<file path="src/rtl/johnson_counter_param.sv">
// Parameterised Johnson (twisted-ring) counter with load, direction, decode, wrap and error pulses.
// Optional self-correction of illegal codes is enabled by defining JOHNSON_SELF_CORRECT_EN.
module johnson_counter_param #(
   parameter int WIDTH = 4
) (
   input  logic                         clk,
   input  logic                         rst,
   input  logic                         en,
   input  logic                         dir,
   input  logic                         load,
   input  logic [WIDTH-1:0]             load_val,
   output logic [WIDTH-1:0]             out,
   output logic [$clog2(2*WIDTH)-1:0]   idx,
   output logic [2*WIDTH-1:0]           dec,
   output logic                         wrap,
   output logic                         err
);

   localparam int NSTATES = 2 * WIDTH;
   localparam int IDXW    = $clog2(NSTATES);

   // Code of state k: k ones filling from the MSB, then ones draining from the MSB.
   function automatic logic [WIDTH-1:0] code_of(input int k);
      logic [WIDTH-1:0] c;
      c = '0;
      for (int b = 0; b < WIDTH; b++) begin
         if (k <= WIDTH) c[b] = (b >= WIDTH - k);
         else            c[b] = (b < NSTATES - k);
      end
      return c;
   endfunction

   function automatic logic is_legal(input logic [WIDTH-1:0] v);
      logic hit;
      hit = 1'b0;
      for (int k = 0; k < NSTATES; k++) begin
         if (v == code_of(k)) hit = 1'b1;
      end
      return hit;
   endfunction

   logic [WIDTH-1:0] fwd_code;
   logic [WIDTH-1:0] rev_code;
   logic             out_legal;
   logic [WIDTH-1:0] next_out;
   logic             next_wrap;
   logic             next_err;
   logic             wrap_q;

   assign fwd_code = {~out[0], out[WIDTH-1:1]};
   assign rev_code = {out[WIDTH-2:0], ~out[WIDTH-1]};

   // Decode: illegal codes match no state, leaving idx=0 and dec empty.
   always_comb begin
      // NOTE: every output of a combinational block gets a default first so no latch is inferred.
      idx       = '0;
      dec       = '0;
      out_legal = 1'b0;
      for (int k = 0; k < NSTATES; k++) begin
         if (out == code_of(k)) begin
            idx       = IDXW'(k);
            dec[k]    = 1'b1;
            out_legal = 1'b1;
         end
      end
   end

   always_comb begin
      next_out  = out;
      next_wrap = 1'b0;
      next_err  = 1'b0;
`ifdef JOHNSON_SELF_CORRECT_EN
      if (load) begin
         if (is_legal(load_val)) begin
            next_out = load_val;
         end else begin
            next_out = '0;
            next_err = 1'b1;
         end
      end else if (!out_legal) begin
         next_out = '0;
         next_err = 1'b1;
      end else if (en) begin
`else
      if (load) begin
         next_out = load_val;
      end else if (en) begin
`endif
         if (dir) begin
            next_out  = rev_code;
            next_wrap = (out == code_of(0));
         end else begin
            next_out  = fwd_code;
            next_wrap = (out == code_of(NSTATES - 1));
         end
      end
   end

   // NOTE: state registers use non-blocking assignments so all flops update together at the edge.
   always_ff @(posedge clk or posedge rst) begin
      if (rst) begin
         out    <= '0;
         wrap_q <= 1'b0;
      end else begin
         out    <= next_out;
         wrap_q <= next_wrap;
      end
   end

   assign wrap = wrap_q;

`ifdef JOHNSON_SELF_CORRECT_EN
   logic err_q;

   always_ff @(posedge clk or posedge rst) begin
      if (rst) err_q <= 1'b0;
      else     err_q <= next_err;
   end

   assign err = err_q;
`else
   // Without self-correction illegal codes simply circulate and never flag.
   logic unused_err;
   assign unused_err = next_err ^ is_legal(load_val) ^ out_legal;
   assign err        = 1'b0;
`endif

endmodule

</file>
<file path="config.mk">
export PLATFORM = asap7
export DESIGN_NAME = johnson_counter_param
export DESIGN_NICKNAME = d
export VERILOG_FILES = /design/src/rtl/johnson_counter_param.sv
export SDC_FILE = /design/constraint.sdc
export NUM_CORES = 1
export LEC_CHECK = 0
export BUFFER_PORTS_ARGS = -buffer_cell BUFx3_ASAP7_75t_R
export CAP_MARGIN = 5
export CORE_MARGIN = 0.75
export CORE_UTILIZATION = 42
export CORNER = TC
export DETAILED_ROUTE_END_ITERATION = 8
export GPL_ROUTABILITY_DRIVEN = 0
export MAX_ROUTING_LAYER = M5
export PLACE_DENSITY = 0.75
export SLEW_MARGIN = 20
export SYNTH_ARGS = -nofsm -noshare
export SYNTH_HDL_FRONTEND = slang
export SYNTH_SLANG_ARGS = --single-unit
</file>
<file path="constraint.sdc">
# times in ps, capacitances in fF
create_clock -name clk -period 160 [get_ports clk]
set_input_delay 0 -clock clk [delete_from_list [all_inputs] [get_ports clk]]
set_output_delay 0 -clock clk [all_outputs]
set_load 0.5 [all_outputs]
</file>
# --- Word-level counts from Yosys, hierarchy flattened ---
# Cells that the tools add are included.
word_totals:
  reg_bits: 5
  memories: 0
  ramBits: 0
  out_inout_bits: 17
  in_bits: 9
  mem_bits_ro: 0
  latchBits: 0
classes:
  div: 0
  shift: 0
  n_eq_ne: 7
  magnitude_cmp: 0
  bitwise: 2
  addsub: 0
  n_mux: 21
  reduce_logical: 2
  multipliers: 0
ops:
  columns: ["op", "count"]
  rows:
  - ["2-to-1 mux 3 bit", 6]
  - ["== test 4 bit, second input constant", 4]
  - ["2-to-1 mux 1 bit", 12]
  - ["2-to-1 mux 4 bit", 3]
  - ["== test 4 x 1 -> 1 bit, second input constant", 1]
  - ["== test 4 x 2 -> 1 bit, second input constant", 1]
  - ["== test 4 x 3 -> 1 bit, second input constant", 1]
  - ["zero test 4 bit", 1]
  - ["NOT 1 bit", 2]
  - ["nonzero test 2 bit", 1]

# --- Logic depth before layout (Yosys ltp) ---
# Gate-level depths: netlist of run 1.
depth:
  word_depth: 8
  ltp_mapped: 4

# --- Least setup slack after synthesis of run 1 ---
# No wires, ideal clock.
synth_timing:
  path_kind: "reg2reg"
  startpoint: "reg out[3] (netlist name)"
  endpoint: "reg out[3]"
  slack_ps: -19.7
  period_less_slack_ps: 179.7
  stages_incl_launch_ff: 5
  required_ps: 139.5
  setup_time_ps: 20.5
  arrival_time_ps: 159.3
  path_cell_list: "DFFASRHQNx1 > BUFx6f > OR3x1 > INVx1 > AO221x2"
synth_rtl:
  columns: ["element", "line_no", "source"]
  rows:
  - ["end signal: assignment", "105", "out <= next_out;"]
  - ["end: declaration", "12", "output logic [WIDTH-1:0] out,"]

# --- Final worst setup path of run 1 ---
layout_timing:
  startpoint: "reg out[2]"
  endpoint: "out idx[2]"
layout_via:
  elab_chain_len: 6
  word_cells_on_any_way: 10
  classes_between: "eq/ne: 5; mux: 5"
layout_rtl:
  columns: ["element", "line_no", "source"]
  rows:
  - ["== test 4 bit", "60", "if (out == code_of(k)) begin"]
  - ["2-to-1 mux 3 bit (4 in series)", "60", null]
  - ["2-to-1 mux 3 bit (*)", "60", null]
  - ["end: declaration", "13", "output logic [$clog2(2*WIDTH)-1:0] idx,"]
# Mark *: on every way between the ends. The rest lies on a longest branch, timed or not.

==> reports/qor.yml, run 1 <==
floorplan:
  die_w_um: 5.76
  initial_core_util_pct: 44.7
  fp-row-count: 15
  ios: 26
  die_area_um2: 33.2
  coreArea_um2: 17.1
  die_y_um: 5.76
placement:
  io_buffers: 24
  pre_cts_ws_ps: -14.1
  hpwl_um: 120
  dp_cells: 124
setup_path:
  path_class: "flip-flop to output port"
  path_depth: 5
  r2r.worst_path.cells: 5
  cp_num_buf_inv: 3
  crit_fanout: 5
  crit_arrival_ps: 209
  endpoint_kind: "output port"
  critical_path.cell_chain: "BUFx6f -> INVx4 -> NAND2x1 -> OA211x2 -> BUFx3"
  path_delay_family: "flip-flops"
  slowest_stage: "DFFASRHQNx1"
  cp_data_required_time_ps: 160
  slowest_delay_ps: 68
  worstSetupStartpointType: "flip-flop"
finish:
  fin_nets: 127
  multiInputGateArea_um2: 4.18
  instances_no_fill: 147
  seqCellArea_um2: 1.90
  syn2layout_area_growth_pct: 78.8
  antennaDiodeCount: 0
  drive_gt1_share_pct: 68.4
  fillers: 75
cts:
  htreeDepth: 1
  cts_sinks: 5
  path_clk_slew_ps: 13
  cts_root_buf: "BUFx2"
  ctsLongestPathBuffers: 2
  cts_tree: "built"
  cts_buffers: 3
  insertion_delay_ps: 36
sta:
  setup_tns_ps: -671
  fmax_mhz: 4780
  slew_headroom_pct: 86.2
  tightest_slew_ps: 44.1
  post-route-period-util_pct: 131
  rsz0062_at_grt: "true"
  fin_skew_ps: 1.73
  hold_viol: 0
  setup_viol: 20
  fin_ws_ps: -49.4
  whs_ps: 2.62
  fin_crit_ps: 209
  final-max-slew-violation-count: 0
status:
  status: "finished, violations left"
  violations: "negative setup slack"
pwr:
  ir_drop_uv: 4750
  p_switching_w: 0.0000632
  combPwrFrac_pct: 59.6
  leakagePower_nw: 12.7
  sw_frac_of_total_pct: 33.7
  pwr_density_cell_nw_per_um2: 13700
  internal-power_w: 0.000124
  power_frac_seq_pct: 18.5
  pwr-share-clk_pct: 22.0
yosys:
  ys_ff_latch: 5
  avgSynthCellArea_um2: 0.123
  synth-compound-area-share_pct: 17.4
  syn_inst: 62
  syn-cell-area_um2: 7.63
  synth_fa_ha_area_share_pct: 0
  synth-simple-area-share_pct: 30.6
  yosysSeqAreaShare_pct: 24.9
  synth_warnings: 1
  synth-xor-area-share_pct: 4.59
  synth_comb_area_leader: "simple AND/OR/NAND/NOR gates"
  ys_types: 28
  yosysTopAreaCell: "DFFASRHQNx1"
  ys_top_cells_by_area: "DFFASRHQNx1 25%, BUFx6f 5.7%, INVx1 5.2%"
  synth_top_cell_area_share_pct: 24.9
global_route:
  grt_max_degree: 10
  grt_pass1_vias: 802
  grt_first_pass_wirelength_um: 315
  gr-total-overflow: 0
  grt_use_total_pct: 9.86
routing:
  drt-total-wl_um: 195
  drt_iter0_drc: 27
  top_layer: "M5"
  drcViolationCount: 0
  routed-wl-m3_um: 99
  drt-vias-per-instance: 5.20
  wire_per_inst_um: 1.33
  ant_nets: 0
  dr.pass1.iters: 2
  wl_m2_um: 65
  vias: 765
  m4_length_um: 15
min_path:
  hp-class: "input pin to async pin"
job:
  cap_violations: 0
==> Yosys cell counts <==
cell type and number:
AND5x2 1, BUFx12f 1, AND2x2 3, OAI22x1 1, XOR2x1 1, OA21x2 1, OAI21x1 1, OR4x2 3
AO221x2 2, INVx1 9, OA211x2 2, NOR2x2 1, AND4x2 2, AO221x1 1, NOR2x1 1, AND3x1 4
BUFx3 1, TIEHIx1 1, DFFASRHQNx1 5, XNOR2x1 1, INVx8 1, INVx2 4, TIELOx1 1, NAND2x1 4
BUFx2 1, OR3x1 3, BUFx6f 3, AO21x1 3
==> timing repair <==
action / 4_1_cts / 5_1_grt
setup buffers: 5 / 6
hold buffers: 9 / 0
pin swaps: 6 / 7
gates resized for setup: 21 / 5
gates cloned: 2 / 0
endpoints found under the setup margin: 19 / 20
hold endpoints to repair: 9 / 0
==> layout by cell type (no fill, tap or decap), types with 2 or more instances in the layout <==
cell / netlist / layout
AO221x2: 2 / 2
NOR2x2: 1 / 2
AND3x1: 4 / 4
BUFx2: 1 / 13
INVx2: 4 / 2
AND4x2: 2 / 2
NAND2x1: 4 / 3
INVx1: 9 / 8
BUFx3: 1 / 31
OA211x2: 2 / 2
AND2x2: 3 / 2
DFFASRHQNx1: 5 / 5
AO21x1: 3 / 3
BUFx6f: 3 / 13
INVx4: 0 / 2
OR3x1: 3 / 3
OR4x2: 3 / 3
TIEHIx1: 1 / 5
==> power by group through the flow <==
stage / Clock [W] / Combinational, W / Sequential [W]
2_1_floorplan: 0 / 0.0000516 / 0.0000364
3_3_place_gp: 0 / 0.0000817 / 0.0000344
3_5_place_dp: 0 / 0.0000820 / 0.0000345
4_1_cts: 0.0000397 / 0.000104 / 0.0000346
5_1_grt: 0.0000438 / 0.000116 / 0.0000348
6_report: 0.0000412 / 0.000112 / 0.0000346
==> metrics by stage <==
step           total power [W]  area [um^2]  utilization [%]
5_1_grt               0.000194         13.6             79.9
4_1_cts               0.000179         13.2             77.3
6_report              0.000187         13.6             79.9
2_1_floorplan        0.0000880         7.80                -
3_5_place_dp          0.000117         11.0             64.3
3_3_place_gp          0.000116         11.0             64.3
==> state kept, by name (all words and copies together), names as in the netlist <==
signal	count
out	4
wrap	1
==> per-layer routing <==
layer	track usage, %	vias up
M3	15.8	53
M7	-	-
M4	2.80	24
M2	13.5	385
M6	-	0
M5	4.78	0
M1	-	303
==> worst min-delay path, cell delays in order <==
cell	delay [ps]
BUFx2	15
BUFx3	16
BUFx2	17
INVx1	20
==> final cells by class <==
type	instances	area share [%]
repair buffers	53	38.6
multi-input cells	35	30.7
flip-flops and latches	5	13.9
well taps	30	6.42
inverters	14	6.31
clock buffers	4	2.14
tie cells	6	1.93
==> kinds of logic after synthesis <==
| logic type | count (synthesis) |
|---|---|
| DFF | 5 |
| AOI/OAI and AO/OA | 11 |
| buffers and inverters | 20 |
| xor gates and xnor gates | 2 |
| and+or+nand+nor | 22 |
| other | 2 |
==> path summary, 6_finish.rpt <==
| path | slack (ps) | start | to |
|---|---|---|---|
| min in group clk | 7 | load_val[2] | out[2] |
| worst min register to register | 102 | out[0] | out[0] |
| max in group asynchronous | 145 | rst | out[0] |
| worst max-delay path | -49 | out[2] | idx[2] |
| worst max register to register | -37 | out[2] | out[3] |
| worst min-delay path | 3 | rst | out[3] |
No activity file was read; power rests on OpenSTA's default activity.
==> run 2, diff against run 1 <==
==> constraint.sdc (replaced) <==
# times in ps, capacitances in fF
create_clock -name clk -period 160 [get_ports clk]
set_input_delay 0 -clock clk [delete_from_list [all_inputs] [get_ports clk]]
set_output_delay 0 -clock clk [all_outputs]
set_load 2 [all_outputs]
==> reports/qor.yml, run 2 (synthesis gave the netlist of run 1 again) <==
global_route:
  grt_max_degree: 10
  grt_first_pass_wirelength_um: 307
  grt_use_total_pct: 9.36
  gr-total-overflow: 0
  grt_pass1_vias: 744
routing:
  drcViolationCount: 0
  drt-vias-per-instance: 5.49
  drt_iter0_drc: 12
  ant_nets: 0
  wire_per_inst_um: 1.38
  drt-total-wl_um: 201
  dr.pass1.iters: 3
  vias: 801
cts:
  ctsLongestPathBuffers: 2
  cts_buffers: 3
  htreeDepth: 1
  path_clk_slew_ps: 13
  cts_sinks: 5
  cts_tree: "built"
  insertion_delay_ps: 36
  cts_root_buf: "BUFx2"
floorplan:
  ios: 26
  die_w_um: 5.76
  fp-row-count: 15
  die_y_um: 5.76
  die_area_um2: 33.2
  initial_core_util_pct: 44.7
  coreArea_um2: 17.1
finish:
  largest_reg_flops: 4
  syn2layout_area_growth_pct: 79.4
  drive_gt1_share_pct: 67.2
  multiInputGateArea_um2: 4.07
  layout_commonest_cell: "BUFx3"
  seqCellArea_um2: 1.90
  antennaDiodeCount: 0
  instances_no_fill: 146
  fin_nets: 126
  final_cell_mix: "26 x BUFx3, 17 x BUFx6f, 13 x BUFx2"
  fillers: 81
  top_register: "out"
pwr:
  internal-power_w: 0.000125
  sw_frac_of_total_pct: 35.7
  ir_drop_uv: 4590
  leakagePower_nw: 13.1
  combPwrFrac_pct: 61.4
  pwr-share-clk_pct: 21.2
  p_switching_w: 0.0000696
  power_frac_seq_pct: 17.4
  pwr_density_cell_nw_per_um2: 14300
job:
  cap_violations: 0
placement:
  dp_cells: 124
  io_buffers: 24
  hpwl_um: 119
sta:
  fmax_mhz: 4800
  final-max-slew-violation-count: 0
  post-route-period-util_pct: 130
  slew_headroom_pct: 85.7
  whs_ps: 3.88
  setup_viol: 20
  fin_crit_ps: 209
  fin_ws_ps: -48.5
  tightest_slew_ps: 45.9
  fin_skew_ps: 1.50
  rsz0062_at_grt: "true"
  hold_viol: 0
setup_path:
  crit_end: "dec[6]"
  endpoint_kind: "output port"
  cp_data_required_time_ps: 160
  r2r.worst_path.cells: 5
  startpoint: "out[0]"
  crit_arrival_ps: 209
  worstSetupStartpointType: "flip-flop"
  r2r_start: "out[1]"
  path_class: "flip-flop to output port"
  worstReg2RegEnd: "out[1]"
  worst-r2r-setup-slack_ps: -27
  crit_fanout: 9
status:
  violations: "negative setup slack"
  status: "finished, violations left"
min_path:
  hp-class: "input pin to async pin"
-- run 2: power groups by stage --
stage	Sequential, W	Clock, W	Combinational [W]
floorplan	0.0000364	0	0.0000581
CTS	0.0000338	0.0000411	0.000113
global route	0.0000340	0.0000441	0.000124
detailed placement	0.0000340	0	0.0000911
global placement	0.0000340	0	0.0000908
finish	0.0000338	0.0000414	0.000120
-- run 2: worst min-delay path by stage --
stage,start,to,slack (ps),cells past startpoint
floorplan,rst,out[0],-10,1
global placement,rst,out[2],8,2
detailed placement,rst,out[2],9,2
CTS,dir,wrap,3,3
global route,dir,wrap,4,3
finish,rst,out[2],4,4
-- run 2: stage by stage --
stage	instance area [um^2]	worst slack [ps]	setup TNS, ps	power, W	utilization [%]
final	13.7	-48.5	-593	0.000195	80.2
after global routing	13.7	-54.2	-706	0.000202	80.2
after CTS	13.2	-44.7	-546	0.000188	77.3
after detailed placement	11.1	-9.55	-57.2	0.000125	65.0
after global placement	11.1	-8.61	-55.0	0.000125	65.0
after floorplan	7.81	-19.7	-64.5	0.0000945	-
-- run 2: layer usage --
| metal | vias up | routed length (um) | track usage (%) |
|---|---|---|---|
| M7 | - | 0 | - |
| M4 | 23 | 14 | 1.66 |
| M3 | 55 | 93 | 13.7 |
| M5 | 0 | 18 | 4.91 |
| M1 | 301 | - | - |
| M2 | 422 | 74 | 14.9 |
| M6 | 0 | 0 | - |
-- run 2: cell type report --
cell class / count / area share (%)
multi-input combinational: 35 / 29.7
sequential: 5 / 13.9
tie: 6 / 1.92
inverter: 14 / 6.40
tap: 30 / 6.40
timing repair buffer: 52 / 39.6
clock buffer: 4 / 2.13
-- run 2: repair_timing --
item / CTS / global route
endpoints found under the setup margin: 20 / 20
setup buffers: 5 / 5
gates resized for setup: 18 / 6
hold buffers: 9 / 0
gates cloned: 1 / 0
pin swaps: 6 / 2
hold endpoints to repair: 9 / 0
-- run 2: worst max-delay path: stages, from the launching register on --
cell         delay, ps
DFFASRHQNx1         59
BUFx6f              28
INVx8               11
AND2x2              24
AND3x1              27
BUFx3               20
